<file path="config.mk">
export PLATFORM = asap7
export DESIGN_NAME = upcounter_ctrl
export DESIGN_NICKNAME = d
export VERILOG_FILES = /design/src/rtl/upcounter_ctrl.sv
export SDC_FILE = /design/constraint.sdc
export NUM_CORES = 1
export LEC_CHECK = 0
export ABC_AREA = 1
export BUFFER_PORTS_ARGS = -buffer_cell BUFx2_ASAP7_75t_R
export CORE_MARGIN = 1
export CORE_UTILIZATION = 35
export CORNER = BC
export CTS_BUF_LIST = BUFx4_ASAP7_75t_R
export CTS_CLUSTER_SIZE = 25
export DETAILED_ROUTE_END_ITERATION = 7
export GPL_TIMING_DRIVEN = 0
export PLACE_DENSITY = 0.62
export SYNTH_ARGS = -nofsm -noshare
export SYNTH_HDL_FRONTEND = slang
export SYNTH_SLANG_ARGS = --single-unit
</file>
<file path="constraint.sdc">
# times in ps, capacitances in fF
create_clock -name clk -period 190 [get_ports clk]
set_input_delay 28.5 -clock clk [delete_from_list [all_inputs] [get_ports clk]]
set_output_delay 28.5 -clock clk [all_outputs]
set_load 2 [all_outputs]
</file>
<file path="src/rtl/upcounter_ctrl.sv">
// -----------------------------------------------------------------------------
// upcounter_ctrl
//   Sequencing controller for the DFF-based up-counter datapath. It owns the
//   count register and decides each cycle whether the count clears, loads,
//   increments or holds. It also provides start/pause/clear/load control, a
//   programmable terminal count, one-shot or auto-reload operation, and
//   single-cycle done/ovf pulses.
//
//   Optional feature macro: UPCNT_PRESCALE_EN
//     defined   : in RUN, the count advances once every PRESCALE cycles. The
//                 phase is held in a small prescaler counter.
//     undefined : the count advances on every RUN cycle. No prescaler
//                 hardware is built.
//
//   Every output comes straight from a flop. busy is registered together
//   with the state so that it always matches the state register.
// -----------------------------------------------------------------------------
module upcounter_ctrl #(
    parameter int W        = 4,
    parameter int PRESCALE = 4
) (
    input  logic         clk,
    input  logic         rst,
    input  logic         start,
    input  logic         pause,
    input  logic         clear,
    input  logic         load,
    input  logic [W-1:0] load_val,
    input  logic [W-1:0] term_val,
    input  logic         auto_reload,
    output logic [W-1:0] count,
    output logic         busy,
    output logic         done,
    output logic         ovf
);

    // Controller states, 2-bit encoding
    localparam logic [1:0] S_IDLE = 2'd0;
    localparam logic [1:0] S_RUN  = 2'd1;
    localparam logic [1:0] S_HOLD = 2'd2;
    localparam logic [1:0] S_DONE = 2'd3;

    logic [1:0]   state_q,  state_d;
    logic [W-1:0] count_q,  count_d;
    logic [W-1:0] term_q,   term_d;
    logic         reload_q, reload_d;
    logic         busy_q,   busy_d;
    logic         done_q,   done_d;
    logic         ovf_q,    ovf_d;

    // tick qualifies a RUN cycle as a counting cycle
    logic         tick;

`ifdef UPCNT_PRESCALE_EN
    // With PRESCALE=1 the prescaler stays at 0, so it ticks on every cycle.
    localparam int PW = (PRESCALE > 1) ? $clog2(PRESCALE) : 1;

    logic [PW-1:0] psc_q, psc_d;
    logic          launch;
    logic          advance;

    assign tick = (psc_q == PW'(PRESCALE - 1));

    // A start from IDLE or DONE restarts the tick phase at zero.
    assign launch  = (state_d == S_RUN) && ((state_q == S_IDLE) || (state_q == S_DONE));
    // The phase only moves on RUN cycles that do not pause. HOLD freezes it,
    // so counting picks up the same phase when RUN resumes.
    assign advance = (state_q == S_RUN) && !clear && !pause;

    // Prescaler next phase: clear/launch reset it, RUN cycles advance and wrap it.
    always_comb begin
        psc_d = psc_q;
        if (clear || launch) begin
            psc_d = '0;
        end else if (advance) begin
            psc_d = tick ? '0 : psc_q + 1'b1;
        end
    end

    // Prescaler phase register
    always_ff @(posedge clk or posedge rst) begin
        if (rst) begin
            psc_q <= '0;
        end else begin
            psc_q <= psc_d;
        end
    end
`else
    // Every RUN cycle is a tick. PRESCALE only has to be a legal value here.
    localparam bit PRESCALE_OK = (PRESCALE >= 1);
    assign tick = PRESCALE_OK;
`endif

    // Decide the next state, count and pulses, in priority order clear > load > start > pause.
    always_comb begin
        state_d  = state_q;
        count_d  = count_q;
        term_d   = term_q;
        reload_d = reload_q;
        done_d   = 1'b0;
        ovf_d    = 1'b0;

        if (clear) begin
            // Clear from any state goes straight to IDLE and does not pulse.
            state_d = S_IDLE;
            count_d = '0;
        end else if (load && ((state_q == S_IDLE) || (state_q == S_HOLD))) begin
            count_d = load_val;
            // A start with a load in IDLE begins counting from the loaded value.
            // In HOLD the load wins over the pause release, so the state stays put.
            if ((state_q == S_IDLE) && start) begin
                state_d  = S_RUN;
                term_d   = term_val;
                reload_d = auto_reload;
            end
        end else begin
            // A load in RUN or DONE is ignored and normal sequencing applies.
            case (state_q)
                S_IDLE: begin
                    if (start) begin
                        state_d  = S_RUN;
                        term_d   = term_val;
                        reload_d = auto_reload;
                    end
                end
                S_RUN: begin
                    // start is ignored here, so a running count cannot be restarted.
                    if (pause) begin
                        state_d = S_HOLD;
                    end else if (tick) begin
                        // The compare uses the pre-increment count, so a terminal
                        // value of 0 finishes on the first tick.
                        if (count_q == term_q) begin
                            done_d = 1'b1;
                            if (reload_q) begin
                                count_d = '0;
                            end else begin
                                state_d = S_DONE;
                            end
                        end else begin
                            // If the count starts above term_q, it wraps through
                            // all-ones before it can reach the terminal value.
                            ovf_d   = &count_q;
                            count_d = count_q + 1'b1;
                        end
                    end
                end
                S_HOLD: begin
                    // The count is frozen. start is ignored and only the pause
                    // release leaves HOLD.
                    if (!pause) begin
                        state_d = S_RUN;
                    end
                end
                S_DONE: begin
                    if (start) begin
                        state_d  = S_RUN;
                        count_d  = '0;
                        term_d   = term_val;
                        reload_d = auto_reload;
                    end
                end
                default: begin
                    state_d = S_IDLE;
                end
            endcase
        end

        busy_d = (state_d == S_RUN) || (state_d == S_HOLD);
    end

    // Controller and count registers, cleared asynchronously
    always_ff @(posedge clk or posedge rst) begin
        if (rst) begin
            state_q  <= S_IDLE;
            count_q  <= '0;
            term_q   <= '0;
            reload_q <= 1'b0;
            busy_q   <= 1'b0;
            done_q   <= 1'b0;
            ovf_q    <= 1'b0;
        end else begin
            state_q  <= state_d;
            count_q  <= count_d;
            term_q   <= term_d;
            reload_q <= reload_d;
            busy_q   <= busy_d;
            done_q   <= done_d;
            ovf_q    <= ovf_d;
        end
    end

    assign count = count_q;
    assign busy  = busy_q;
    assign done  = done_q;
    assign ovf   = ovf_q;

endmodule

</file>
<file path="asap7_excerpts/config.mk">
# From asap7/config.mk (excerpt)
# A value set with ?= is a default, which the design's own settings replace.
export DONT_USE_CELLS          = *x1p*_ASAP7* *xp*_ASAP7*
export DONT_USE_CELLS          += SDF* ICG*
export IO_PLACER_H             ?= M4
export IO_PLACER_V             ?= M5
export MIN_ROUTING_LAYER       ?= M2
export MIN_CLK_ROUTING_LAYER   ?= M4
export MAX_ROUTING_LAYER       ?= M7
</file>
<file path="asap7_excerpts/tech.lef">
# From asap7/lef/asap7_tech_1x_201209.lef (excerpt)
LAYER M1
  TYPE ROUTING ;
  DIRECTION VERTICAL ;
  PITCH 0.036 ;
  WIDTH 0.018 ;
END M1
LAYER M2
  TYPE ROUTING ;
  DIRECTION HORIZONTAL ;
  WIDTH 0.018 ;
  PITCH 0.045 0.036 ;
END M2
LAYER M3
  TYPE ROUTING ;
  DIRECTION VERTICAL ;
  PITCH 0.036 ;
  WIDTH 0.018 ;
END M3
LAYER M4
  TYPE ROUTING ;
  DIRECTION HORIZONTAL ;
  PITCH 0.048 ;
  WIDTH 0.024 ;
END M4
LAYER M5
  TYPE ROUTING ;
  DIRECTION VERTICAL ;
  PITCH 0.048 ;
  WIDTH 0.024 ;
END M5
LAYER M6
  TYPE ROUTING ;
  DIRECTION HORIZONTAL ;
  PITCH 0.064 ;
  WIDTH 0.032 ;
END M6
LAYER M7
  TYPE ROUTING ;
  DIRECTION VERTICAL ;
  PITCH 0.064 ;
  WIDTH 0.032 ;
  TYPE ROUTING ;
  DIRECTION VERTICAL ;
END M7
# From asap7/lef/asap7sc7p5t_28_R_1x_220121a.lef (excerpt)
SITE asap7sc7p5t
  CLASS CORE ;
  SIZE 0.054 BY 0.270 ;
END asap7sc7p5t
</file>
<file path="asap7_excerpts/setRC.tcl">
# From asap7/setRC.tcl (excerpt)
# kohm/um and fF/um, for estimates until the routed wires are extracted.
set_layer_rc -layer M2 -resistance 4.62311E-02 -capacitance 1.84542E-01
set_layer_rc -layer M3 -resistance 3.63251E-02 -capacitance 1.53955E-01
set_layer_rc -layer M4 -resistance 2.03083E-02 -capacitance 1.89434E-01
set_layer_rc -layer M5 -resistance 1.93005E-02 -capacitance 1.71593E-01
set_layer_rc -layer M6 -resistance 1.18619E-02 -capacitance 1.76146E-01
set_layer_rc -layer M7 -resistance 1.25311E-02 -capacitance 1.47030E-01
set_wire_rc -signal -resistance 3.23151E-02 -capacitance 1.73323E-01
set_wire_rc -clock -resistance 5.13971E-02 -capacitance 1.44549E-01
</file>
<file path="asap7_excerpts/cells.lib">
/* An excerpt, not the whole library; the values are those that the flow read. Cells: for some kinds
   of gate, the type with the most total area after synthesis (run 1). It also covers part of the
   worst setup path after layout (run 1). Some of that path's arcs have their delay table, in full.
   Further tables are examples, with their first few index points only. Units and nominal
   conditions, the same in each file, are given once. Other cells, attributes and tables are
   omitted. */
/* asap7/lib/NLDM/asap7sc7p5t_AO_RVT_FF_nldm_211120.lib.gz */
library (asap7sc7p5t_AO_RVT_FF_nldm_211120) {
  delay_model : table_lookup;
  capacitive_load_unit (1,ff);
  leakage_power_unit : "1pW";
  time_unit : "1ps";
  voltage_unit : "1V";
  nom_temperature : 0;
  nom_voltage : 0.77;
  operating_conditions (PVT_0P77V_0C) {
    process : 1;
    temperature : 0;
    voltage : 0.77;
  }
  cell (AOI21x1_ASAP7_75t_R) {
    area : 0.11664;
    leakage_power () {
      value : 80.7926;
    }
    pin (Y) {
      direction : output;
      function : "(!A1 * !B) + (!A2 * !B)";
    }
    pin (A1) {
      direction : input;
      capacitance : 1.23979;
    }
    pin (A2) {
      direction : input;
      capacitance : 1.08977;
    }
    pin (B) {
      direction : input;
      capacitance : 1.24162;
    }
  }
}
/* asap7/lib/NLDM/asap7sc7p5t_OA_RVT_FF_nldm_211120.lib.gz */
library (asap7sc7p5t_OA_RVT_FF_nldm_211120) {
  lu_table_template (delay_template_7x7_x1) {
    variable_1 : input_net_transition;
    variable_2 : total_output_net_capacitance;
  }
  cell (OAI21x1_ASAP7_75t_R) {
    area : 0.11664;
    leakage_power () {
      value : 91.5746;
    }
    pin (Y) {
      direction : output;
      function : "(!A1 * !A2) + (!B)";
      timing () {
        related_pin : "A2";
        timing_sense : negative_unate;
        timing_type : combinational;
        cell_rise (delay_template_7x7_x1) {
          index_1 ("5, 10, 20, 40, 80, 160, 320");
          index_2 ("0.72, 1.44, 2.88, 5.76, 11.52, 23.04, 46.08");
          values ( \
            "7.62249, 9.5004, 13.1941, 20.5259, 35.1274, 64.3086, 122.646", \
            "8.79694, 10.7015, 14.4116, 21.754, 36.3768, 65.5727, 123.861", \
            "10.6223, 12.7978, 16.8088, 24.1873, 38.8103, 68.0325, 126.366", \
            "13.2696, 15.9262, 20.5735, 28.794, 43.4584, 72.717, 131.206", \
            "17.2274, 20.5181, 26.2519, 36.0986, 52.9224, 82.4706, 140.835", \
            "23.354, 27.4966, 34.5892, 46.7621, 66.4664, 100.974, 160.968", \
            "32.9131, 38.2257, 47.4283, 62.7154, 87.3468, 128.026, 197.173" \
          );
        }
      }
    }
    pin (A1) {
      direction : input;
      capacitance : 1.23921;
    }
    pin (A2) {
      direction : input;
      capacitance : 1.07892;
    }
    pin (B) {
      direction : input;
      capacitance : 1.37889;
    }
  }
}
/* asap7/lib/NLDM/asap7sc7p5t_SIMPLE_RVT_FF_nldm_211120.lib.gz */
library (asap7sc7p5t_SIMPLE_RVT_FF_nldm_250407) {
  lu_table_template (delay_template_7x7) {
    variable_1 : input_net_transition;
    variable_2 : total_output_net_capacitance;
  }
  cell (NAND2x1_ASAP7_75t_R) {
    area : 0.08748;
    cell_leakage_power : 73.0228;
    leakage_power () {
      value : 73.0228;
    }
    pin (Y) {
      direction : output;
      function : "(!A) + (!B)";
    }
    pin (A) {
      direction : input;
      capacitance : 1.07898;
    }
    pin (B) {
      direction : input;
      capacitance : 1.08055;
    }
  }
  cell (NAND2x2_ASAP7_75t_R) {
    area : 0.1458;
    pin (Y) {
      direction : output;
      function : "(!A) + (!B)";
      timing () {
        related_pin : "A";
        timing_sense : negative_unate;
        timing_type : combinational;
        cell_rise (delay_template_7x7) {
          index_1 ("5, 10, 20, 40, 80, 160, 320");
          index_2 ("1.44, 2.88, 5.76, 11.52, 23.04, 46.08, 92.16");
          values ( \
            "7.70223, 9.71987, 13.6363, 21.3366, 36.6264, 67.135, 128.084", \
            "9.34862, 11.3785, 15.3199, 23.0438, 38.3531, 68.8662, 129.848", \
            "12.2252, 14.6549, 18.7669, 26.515, 41.8539, 72.3806, 133.367", \
            "16.3774, 19.5022, 24.8643, 33.517, 48.88, 79.4439, 140.475", \
            "22.4811, 26.5498, 33.5988, 44.9362, 62.9085, 93.5507, 154.657", \
            "31.7285, 37.1278, 46.3945, 61.2255, 84.9883, 121.485, 183.076", \
            "46.8582, 53.7978, 65.5195, 85.1937, 116.415, 164.683, 238.864" \
          );
        }
      }
    }
    pin (A) {
      direction : input;
      capacitance : 2.09909;
    }
    pin (B) {
      direction : input;
      capacitance : 2.22176;
    }
  }
  cell (XOR2x2_ASAP7_75t_R) {
    area : 0.16038;
    cell_leakage_power : 157.72;
    leakage_power () {
      value : 157.72;
    }
    pin (Y) {
      direction : output;
      function : "(A * !B) + (!A * B)";
    }
    pin (A) {
      direction : input;
      capacitance : 0.995826;
    }
    pin (B) {
      direction : input;
      capacitance : 1.08174;
    }
  }
}
/* asap7/lib/NLDM/asap7sc7p5t_SEQ_RVT_FF_nldm_220123.lib */
library (asap7sc7p5t_SEQ_RVT_FF_nldm_220123) {
  power_lut_template (passive_power_template_7x1) {
    variable_1 : input_transition_time;
  }
  cell (DFFASRHQNx1_ASAP7_75t_R) {
    area : 0.37908;
    leakage_power () {
      value : 190.671;
    }
    pin (QN) {
      direction : output;
      function : "IQN";
    }
    pin (CLK) {
      direction : input;
      capacitance : 0.503152;
      internal_power () {
        when : "(!D * !RESETN * !SETN * !QN)";
        rise_power (passive_power_template_7x1) {
          index_1 ("5, 10, 20");
          values ( \
            "0.3345, 0.32966, 0.324972" \
          );
        }
      }
    }
    pin (D) {
      direction : input;
      capacitance : 0.623429;
    }
    pin (RESETN) {
      direction : input;
      capacitance : 0.802909;
    }
    pin (SETN) {
      direction : input;
      capacitance : 1.16446;
    }
    ff (IQN,IQNN) {
      clear : "!SETN";
      clocked_on : "CLK";
      next_state : "!D";
      preset : "!RESETN";
    }
  }
}
</file>
# == Word level (Yosys, flattened, before mapping) ==
# Index checks and enable logic that the tools add are counted.
# Widths: inputs -> output; s select.
# totals
ff_bits,14
latch_bits,0
ram_bits,0
romBits,0
in_bits,15
output_inout_bits,7
word_cells,65
n_memories,0
# op_classes
addsub,1
mul,0
div_mod_pow,0
magnitude_cmp,0
eq_ne,10
shift,0
muxes,34
n_bitwise,1
reduce_logical,12
# op_table
operator,count
$mux 4,10
$mux 2,8
$mux 1,14
$reduce_and 4->1,3
$ne 4x4->1 const B,2
$pmux 4 s2,1
$eq 2x2->1 const B,3
$pmux 2 s3,1
$ne 5x5->1 const B,1
$add 4x1->4 const B,1
$eq 2x1->1 const B,2
$eq 4x4->1,1
$reduce_bool 2->1,2
$reduce_bool 4->1,1
$logic_and 1x1->1,2
$logic_not 2->1,1
$logic_or 1x1->1,2
$ne 2x1->1 const B,1
$reduce_or 2->1,1
$not 1->1,1

# == Logic depth before layout (Yosys ltp) ==
# Gate-level depths: netlist (run 1).
# depth
ltp_word,8
depth_mapped,9
ltp_nobuf,8

# == Least setup slack after synthesis (run 1) ==
# OpenSTA, ideal clock, no wires.
# synth_path
path_type,register -> register
from,register state_q[0]
to,register count_q[0] (netlist: count[0])
setup_ps,15.1
arrival_ps,153.9
t_required_ps,174.9
path_slack_ps,21.0
stages_incl_launch_ff,8
path_buffers,0
synth_period_minus_slack_ps,169.0
cell_sequence,DFFASRHQNx1 > NAND2x2 > INVx2 > NOR2x1 > NAND2x1 > OAI21x1 > NAND2x1 > AOI21x1
# synth_between
elab_chain_cells,5
elab_cells_between_ends,14
classes_between,6 x eq/ne; 3 x mux; 5 x reduce/logical
# synth_lines
element,line_no,source
start: declaration,43,"logic [1:0] state_q, state_d;"
start signal: assignment,183,state_q <= state_d;
$eq 2x2->1 / $logic_not 2->1 (equally long branches),107,end else if (load && ((state_q == S_IDLE) || (state_q == S_HOLD))) begin
$logic_or 1x1->1,107,
$logic_and 1x1->1,107,
$ne 5x5->1 (no line) (tied with other cells),--,
$reduce_and 4->1 (no line) / $mux 4 (equally long branches),--,
end signal: assignment,184,count_q <= count_d;
end: declaration,44,"logic [W-1:0] count_q, count_d;"
# Parallel ways exist; a longest one is shown, timed or not.
# A chain may end at the register's enable or synchronous reset.

# == Worst setup path in the final report (run 1) ==
# layout_path
from,register count_q[1] (netlist: count[1])
to,register count_q[3] (netlist: count[3])
# layout_between
elab_chain_cells,6
elab_cells_between_ends,9
classes_between,1 x add/sub; 2 x eq/ne; 5 x mux; 1 x reduce/logical
# layout_lines
element,line_no,source
$add 4x1->4 / $eq 4x4->1 (equally long branches),"144, 133",
$mux 4,133,if (count_q == term_q) begin
$mux 4,128,if (pause) begin
$pmux 4 s2,118,case (state_q)
$mux 4,107,
$mux 4,103,if (clear) begin
# Parallel ways exist; a longest one is shown, timed or not. The select of a mux whose other input is x is not followed.

# == Cells and area after synthesis (run 1), for the excerpt's cell types ==
# synth_cells_by_type
cell_type,count,total_area_um2
DFFASRHQNx1,14,5.307
NAND2x1,13,1.137
OAI21x1,9,1.050
XOR2x2,6,0.962
AOI21x1,8,0.933
NAND2x2,3,0.437
other types (20),55,4.607
all cells,108,14.434

# == Worst setup path after layout (run 1), arc by arc ==
# Loads are pin plus wire capacitance. Wire resistance can move a delay away from a plain table lookup.
# layout_launch
path_type,register -> register
launch_clock_arrival_ps,36.4
# layout_arcs
cell_type,arc,edge_in_out,input_wire_delay_ps,input_transition_ps,fanout,load_fF,cell_delay_ps
DFFASRHQNx1,CLK to QN,rise to rise,0.0,12.9,4,4.66,54.2
XOR2x2,B to Y,rise to rise,0.9,39.6,1,2.26,34.1
NOR2x2,B to Y,rise to fall,0.2,11.9,3,4.37,11.3
NAND2x2,A to Y,fall to rise,0.4,16.2,3,3.39,14.0
NAND2x1,B to Y,rise to fall,0.5,17.8,4,5.09,17.6
OAI21x1,A2 to Y,fall to rise,0.8,27.9,1,1.11,12.9
NAND2x1,A to Y,rise to fall,0.1,15.4,1,1.16,8.2
AOI21x1,A2 to Y,fall to rise,0.1,13.8,1,0.84,9.8
# layout_capture
arrival_ps,201.6
t_required_ps,212.6
path_slack_ps,11.0

==> metrics.txt, run 1 <==
status=completed; clk_skew=1.47 ps; worst reg2reg path depth=7; Max clock buf depth=2; Seq pwr share=33.3%; DIE AREA=70.9 um2; Power Dens Cells=about 19,000 nW/um2; DRC=0; Port Buf Inserts=20; hold depth=2; Clock Power Share=roughly 20%; vias per inst=5.14; ys async rst share=100%; Critical Path Fanout Max=4; routed wire length=240 um; maximum clock rate=5590 MHz; synth cell count leaders=16 x INVx1, 14 x DFFASRHQNx1, 13 x NAND2x1; CTS tree=built; die height=around 8.4 um; Hold WC Path Type=primary input to register; htree depth=1; Final setup viols=0; Max Slew Vio Count=0; row cnt=23; M4 GRT Util=about 2.2%; Synth Cell Area=14.4 um2; kind of critical path=register to register; largest area contributor in the netlist=DFFASRHQNx1; top-area cell type share of the netlist area=36.8%; first-pass detailed-route iteration total=2; minimum clock period=roughly 180 ps; clock-pin slew on the worst setup and hold paths=13 ps; synth-to-layout area growth=26.5%; RSZ-0062 raised after global routing=false; Post-synth top flop=DFFASRHQNx1; Mapped Cells=108; gr ovfl total=0; dpl hpwl=201 um; Die Width=~8.4 um; register area share after synthesis=36.8%; Yosys reg bits=14; clock sinks=14; Clk Latency, worst-skew pair=36 ps; crit start category=register; count leader, synth=INVx1; n_diodes=0; Vias=981; global-route track usage on M3=9.12%; fraction of layout cells with a size suffix above 1=33.1%; Leak=~0.0093 uW; largest net degree at the start of global routing=15; Placer Congestion=0.470; Synth area leaders=DFFASRHQNx1 37%, NAND2x1 7.9%, OAI21x1 7.3%, XOR2x2 6.7%, AOI21x1 6.5%; Power, Total=350 uW; Most Crowded Layer GR=M3; IO Count=22; Initial Util=36.5%; total track usage=4.64%; Mean Syn Cell Area=~0.13 um2; final net count=162; warnings from Yosys=1; # Max-Cap Violations=0; TritonCTS Buffers=3; total core area=a little under 40 um2; CTS root buf=BUFx4; period utilisation layout=94.2%; Max VDD drop=between 4000 and 5000 uV; P_int=roughly 210 uW; sw frac=39.1%; initial drt markers=14; worst path required time=roughly 210 ps; vias in the first global route=965; Final ANT Viol Nets=0; Hold Vio Cnt, Final=0; Sw Pwr=137 uW; M2 GRT Util=8.99%; Worst-Margin Slew=between 80 and 90 ps; Crit. End Element=register; Post-CTS Resized=0; post-synth cell types=26; setup tns final=0 ps; Logic pwr share=about 46%; first-pass GRT wire length=402 um; FF-to-FF setup slack=11 ps; CP arrival=202 ps; worst relative slew slack=73.0%; WL/cell=~1.3 um
-- placed cells by master, fill, tap and decap left out, drive strengths merged --
| cell type | count |
|---|---|
| AO21 | 6 |
| AND3 | 4 |
| NAND3 | 1 |
| XOR2 | 6 |
| INV | 18 |
| DFFASRHQN | 14 |
| NAND2 | 16 |
| AOI21 | 8 |
| AND2 | 3 |
| OR3 | 1 |
| OAI21 | 9 |
| TIEHI | 14 |
| OA211 | 1 |
| AND4 | 2 |
| BUF | 28 |
| NOR2 | 11 |
| XNOR2 | 2 |
| OA21 | 1 |
-- power groups by stage --
| stage | Sequential (uW) | Clock [uW] | Combinational [uW] |
|---|---|---|---|
| finish | 117 | 71.5 | 162 |
| floorplan | 118 | 0 | 137 |
| global placement | 121 | 0 | 158 |
| global route | 118 | 76.7 | 169 |
| detailed placement | 121 | 0 | 159 |
| CTS | 119 | 73.6 | 159 |
-- final timing paths --
kind,end,from
max in group asynchronous,count[2]$_DFFE_PP0P_,rst
min reg2reg,term_q[0]$_DFFE_PP0P_,term_q[0]$_DFFE_PP0P_
max,count[3]$_DFFE_PP0P_,count[1]$_DFFE_PP0P_
min,count[1]$_DFFE_PP0P_,clear
max reg2reg,count[3]$_DFFE_PP0P_,count[1]$_DFFE_PP0P_
min in group asynchronous,done$_DFF_PP0_,rst
-- cell families (layout without fill, tap and decap cells) --
| kind of cell | count (synthesis) | after routing | share of synthesized area (%) |
|---|---|---|---|
| flip-flops | 14 | 14 | 36.8 |
| buffers and inverters | 22 | 46 | 8.79 |
| AO/OA/AOI/OAI | 25 | 25 | 18.9 |
| XOR/XNOR | 8 | 8 | 8.99 |
| AND/OR/NAND/NOR | 38 | 38 | 26.3 |
| other | 1 | 14 | 0.303 |
-- area by class of cell --
cell class              count  area, um2
fillers                   213       21.3
multi-input cells          71       7.81
flip-flops and latches     14       5.31
repair buffers             21       1.60
well taps                  46       1.34
inverters                  18      0.816
tie cells                  14      0.612
plain buffers               4      0.452
clock buffers               3      0.306
-- layer usage --
metal	share of wire (%)	wire [um]
M4	9.6	23
M7	0	0
M3	49	117
M6	0	0
M2	35	84
M5	6.3	15
-- metrics by stage --
stage / cells / instance area [um2] / utilization [%] / hold WS, ps / setup WS (ps)
finish: 191 / 18.3 / 46.1 / 0.765 / 11.0
CTS: 190 / 18.1 / 45.8 / 0.105 / 6.77
global route: 191 / 18.3 / 46.1 / 0.182 / 3.08
detailed placement: 187 / 17.8 / 45.0 / 40.0 / 8.79
floorplan: 121 / 15.0 / - / 31.4 / 21.0
global placement: 187 / 17.8 / 45.0 / 39.8 / 9.67
-- state kept, by name, summed over array words and instances (netlist names) --
name and flops:
busy 1, count 4, done 1, ovf 1, reload_q 1, state_q 2
term_q 4
-- critical path: stages (launching register included) --
cell and delay, ps:
DFFASRHQNx1 54, XOR2x2 34, NOR2x2 11, NAND2x2 14, NAND2x1 18, OAI21x1 13
NAND2x1 8, AOI21x1 10
-- repair_timing --
| action | CTS | global route |
|---|---|---|
| setup buffers | 0 | 1 |
| hold buffers | 0 | 0 |
| endpoints found under the setup margin | 0 | 3 |
No activity file was read; power rests on OpenSTA's default activity.
==> run 2, diff against run 1 <==
RECOVER_POWER = 100   (was default)
==> metrics.txt, run 2 (same netlist as run 1, synthesis figures left out) <==
RR Startpoint=state_q[0]$_DFF_PP0_; gr ovfl total=0; Hold WC Path Type=primary input to register; Crit. End Element=register; Post-CTS Resized=0; DIE AREA=70.9 um2; total core area=just under 40 um2; Placer Congestion=~0.47; Max Slew Vio Count=0; Layout Utilization=45.7%; critical path startpoint=state_q[0]$_DFF_PP0_; Clk Latency, worst-skew pair=36 ps; Sw Pwr=136 uW; fraction of layout cells with a size suffix above 1=32.4%; crit-path cells=BUFx2 -> NOR2x1 -> INVx2 -> AND2x2 -> INVx1 -> OA21x2 -> BUFx6f -> NOR2x1 -> AO21x1; largest net degree at the start of global routing=15; commonest cells after routing, fill and taps aside=22 x BUFx2, 16 x INVx1, 14 x DFFASRHQNx1, 14 x TIEHIx1, 13 x NAND2x1; Max clock buf depth=2; Seq pwr share=33.6%; Finished Layout Cells=191; Place WS=a little under 9 ps; minimum clock period=181 ps; final net count=162; hold path start=clear; worst path required time=~210 ps; sw frac=39.2%; Worst-Margin Slew=86.4 ps; crit start category=register; dpl hpwl=between 200 and 250 um; Hold Vio Cnt, Final=0; htree depth=1; total track usage=4.64%; Final ANT Viol Nets=0; CTS tree=built; initial drt markers=19; IO Count=22; final worst slack=8.98 ps; Power Dens Cells=19,200 nW/um2; Die Width=between 8 and 9 um; Max VDD drop=4620 uV; critical path's slowest cell=DFFASRHQNx1; CTS root buf=BUFx4; setup tns final=0 ps; P_int=211 uW; vias per inst=between 5 and 6; Leak=about 0.009 uW; # Max-Cap Violations=0; cell mode on critical path=NOR2x1; DRC=0; kind of critical path=register to register; WL/cell=1.26 um; clock sinks=14; CP max stage delay=39 ps; Vias=979; Final setup viols=0; maximum clock rate=5520 MHz; Hold Worst Slack=0.792 ps; die height=8.42 um; row cnt=23; clock-pin slew on the worst setup and hold paths=13 ps; synth-to-layout area growth=25.2%; # placed instances=187; Logic pwr share=45.8%; period utilisation layout=95.3%; status=completed; n_diodes=0; leading cell type in the layout, fill and taps excluded=BUFx2; first-pass detailed-route iteration total=2; CP arrival=204 ps; first-pass GRT wire length=about 400 um; clk_skew=~1.4 ps; TritonCTS Buffers=3; Port Buf Inserts=20; worst relative slew slack=73.0%; RSZ-0062 raised after global routing=false; routed wire length=about 240 um; Initial Util=36.5%; Clock Power Share=between 20% and 30%; vias in the first global route=965; Critical Path Fanout Max=10
## run 2: stage by stage
| stage | total power (uW) | cell area, um2 |
|---|---|---|
| 2_1_floorplan | 256 | 15.0 |
| 3_3_place_gp | 278 | 17.8 |
| 3_5_place_dp | 280 | 17.8 |
| 4_1_cts | 352 | 18.1 |
| 5_1_grt | 360 | 18.1 |
| 6_report | 347 | 18.1 |
## run 2: layer usage
metal / wire length, um / up-vias / GRT usage (%) / part of all wire, %
M6: 0 / 0 / 0 / 0
M3: 116 / 44 / 9.12 / 48
M4: 22 / 15 / 2.22 / 9.2
M2: 85 / 524 / 8.99 / 35
M1: - / 396 / - / -
M7: 0 / - / 0 / 0
M5: 15 / 0 / 2.58 / 6.3
## run 2: final timing paths
path	to	depth (start not counted)	slack (ps)
max in group asynchronous	count[2]$_DFFE_PP0P_	2	165
worst max-delay path	term_q[3]$_DFFE_PP0P_	9	9
min in group asynchronous	done$_DFF_PP0_	2	10
worst min-delay path	count[1]$_DFFE_PP0P_	2	0.8
worst max register to register	term_q[3]$_DFFE_PP0P_	9	9
worst min register to register	term_q[0]$_DFFE_PP0P_	2	54
## run 2: power by group through the flow
stage	clock network, uW	registers [uW]	logic (uW)
finish	71.5	117	159
global route	76.7	118	166
CTS	73.6	119	159
detailed placement	0	121	159
global placement	0	121	158
floorplan	0	118	137
## run 2: critical path: cells and delay by family, from the launching register on
kind	cells	cell delay (ps)
buf+inv	4	51
flops	1	39
compound gates	2	30
simple gates	3	45
## run 2: area by class of cell
type	instances	area, um2
well taps	46	1.34
inverters	18	0.816
fillers	217	21.5
flip-flops and latches	14	5.31
repair buffers	21	1.53
plain buffers	4	0.452
clock buffers	3	0.306
multi-input cells	71	7.70
tie cells	14	0.612
## run 2: what timing repair did
item	CTS	global route
hold buffers	0	0
setup buffers	0	1
endpoints found under the setup margin	0	3
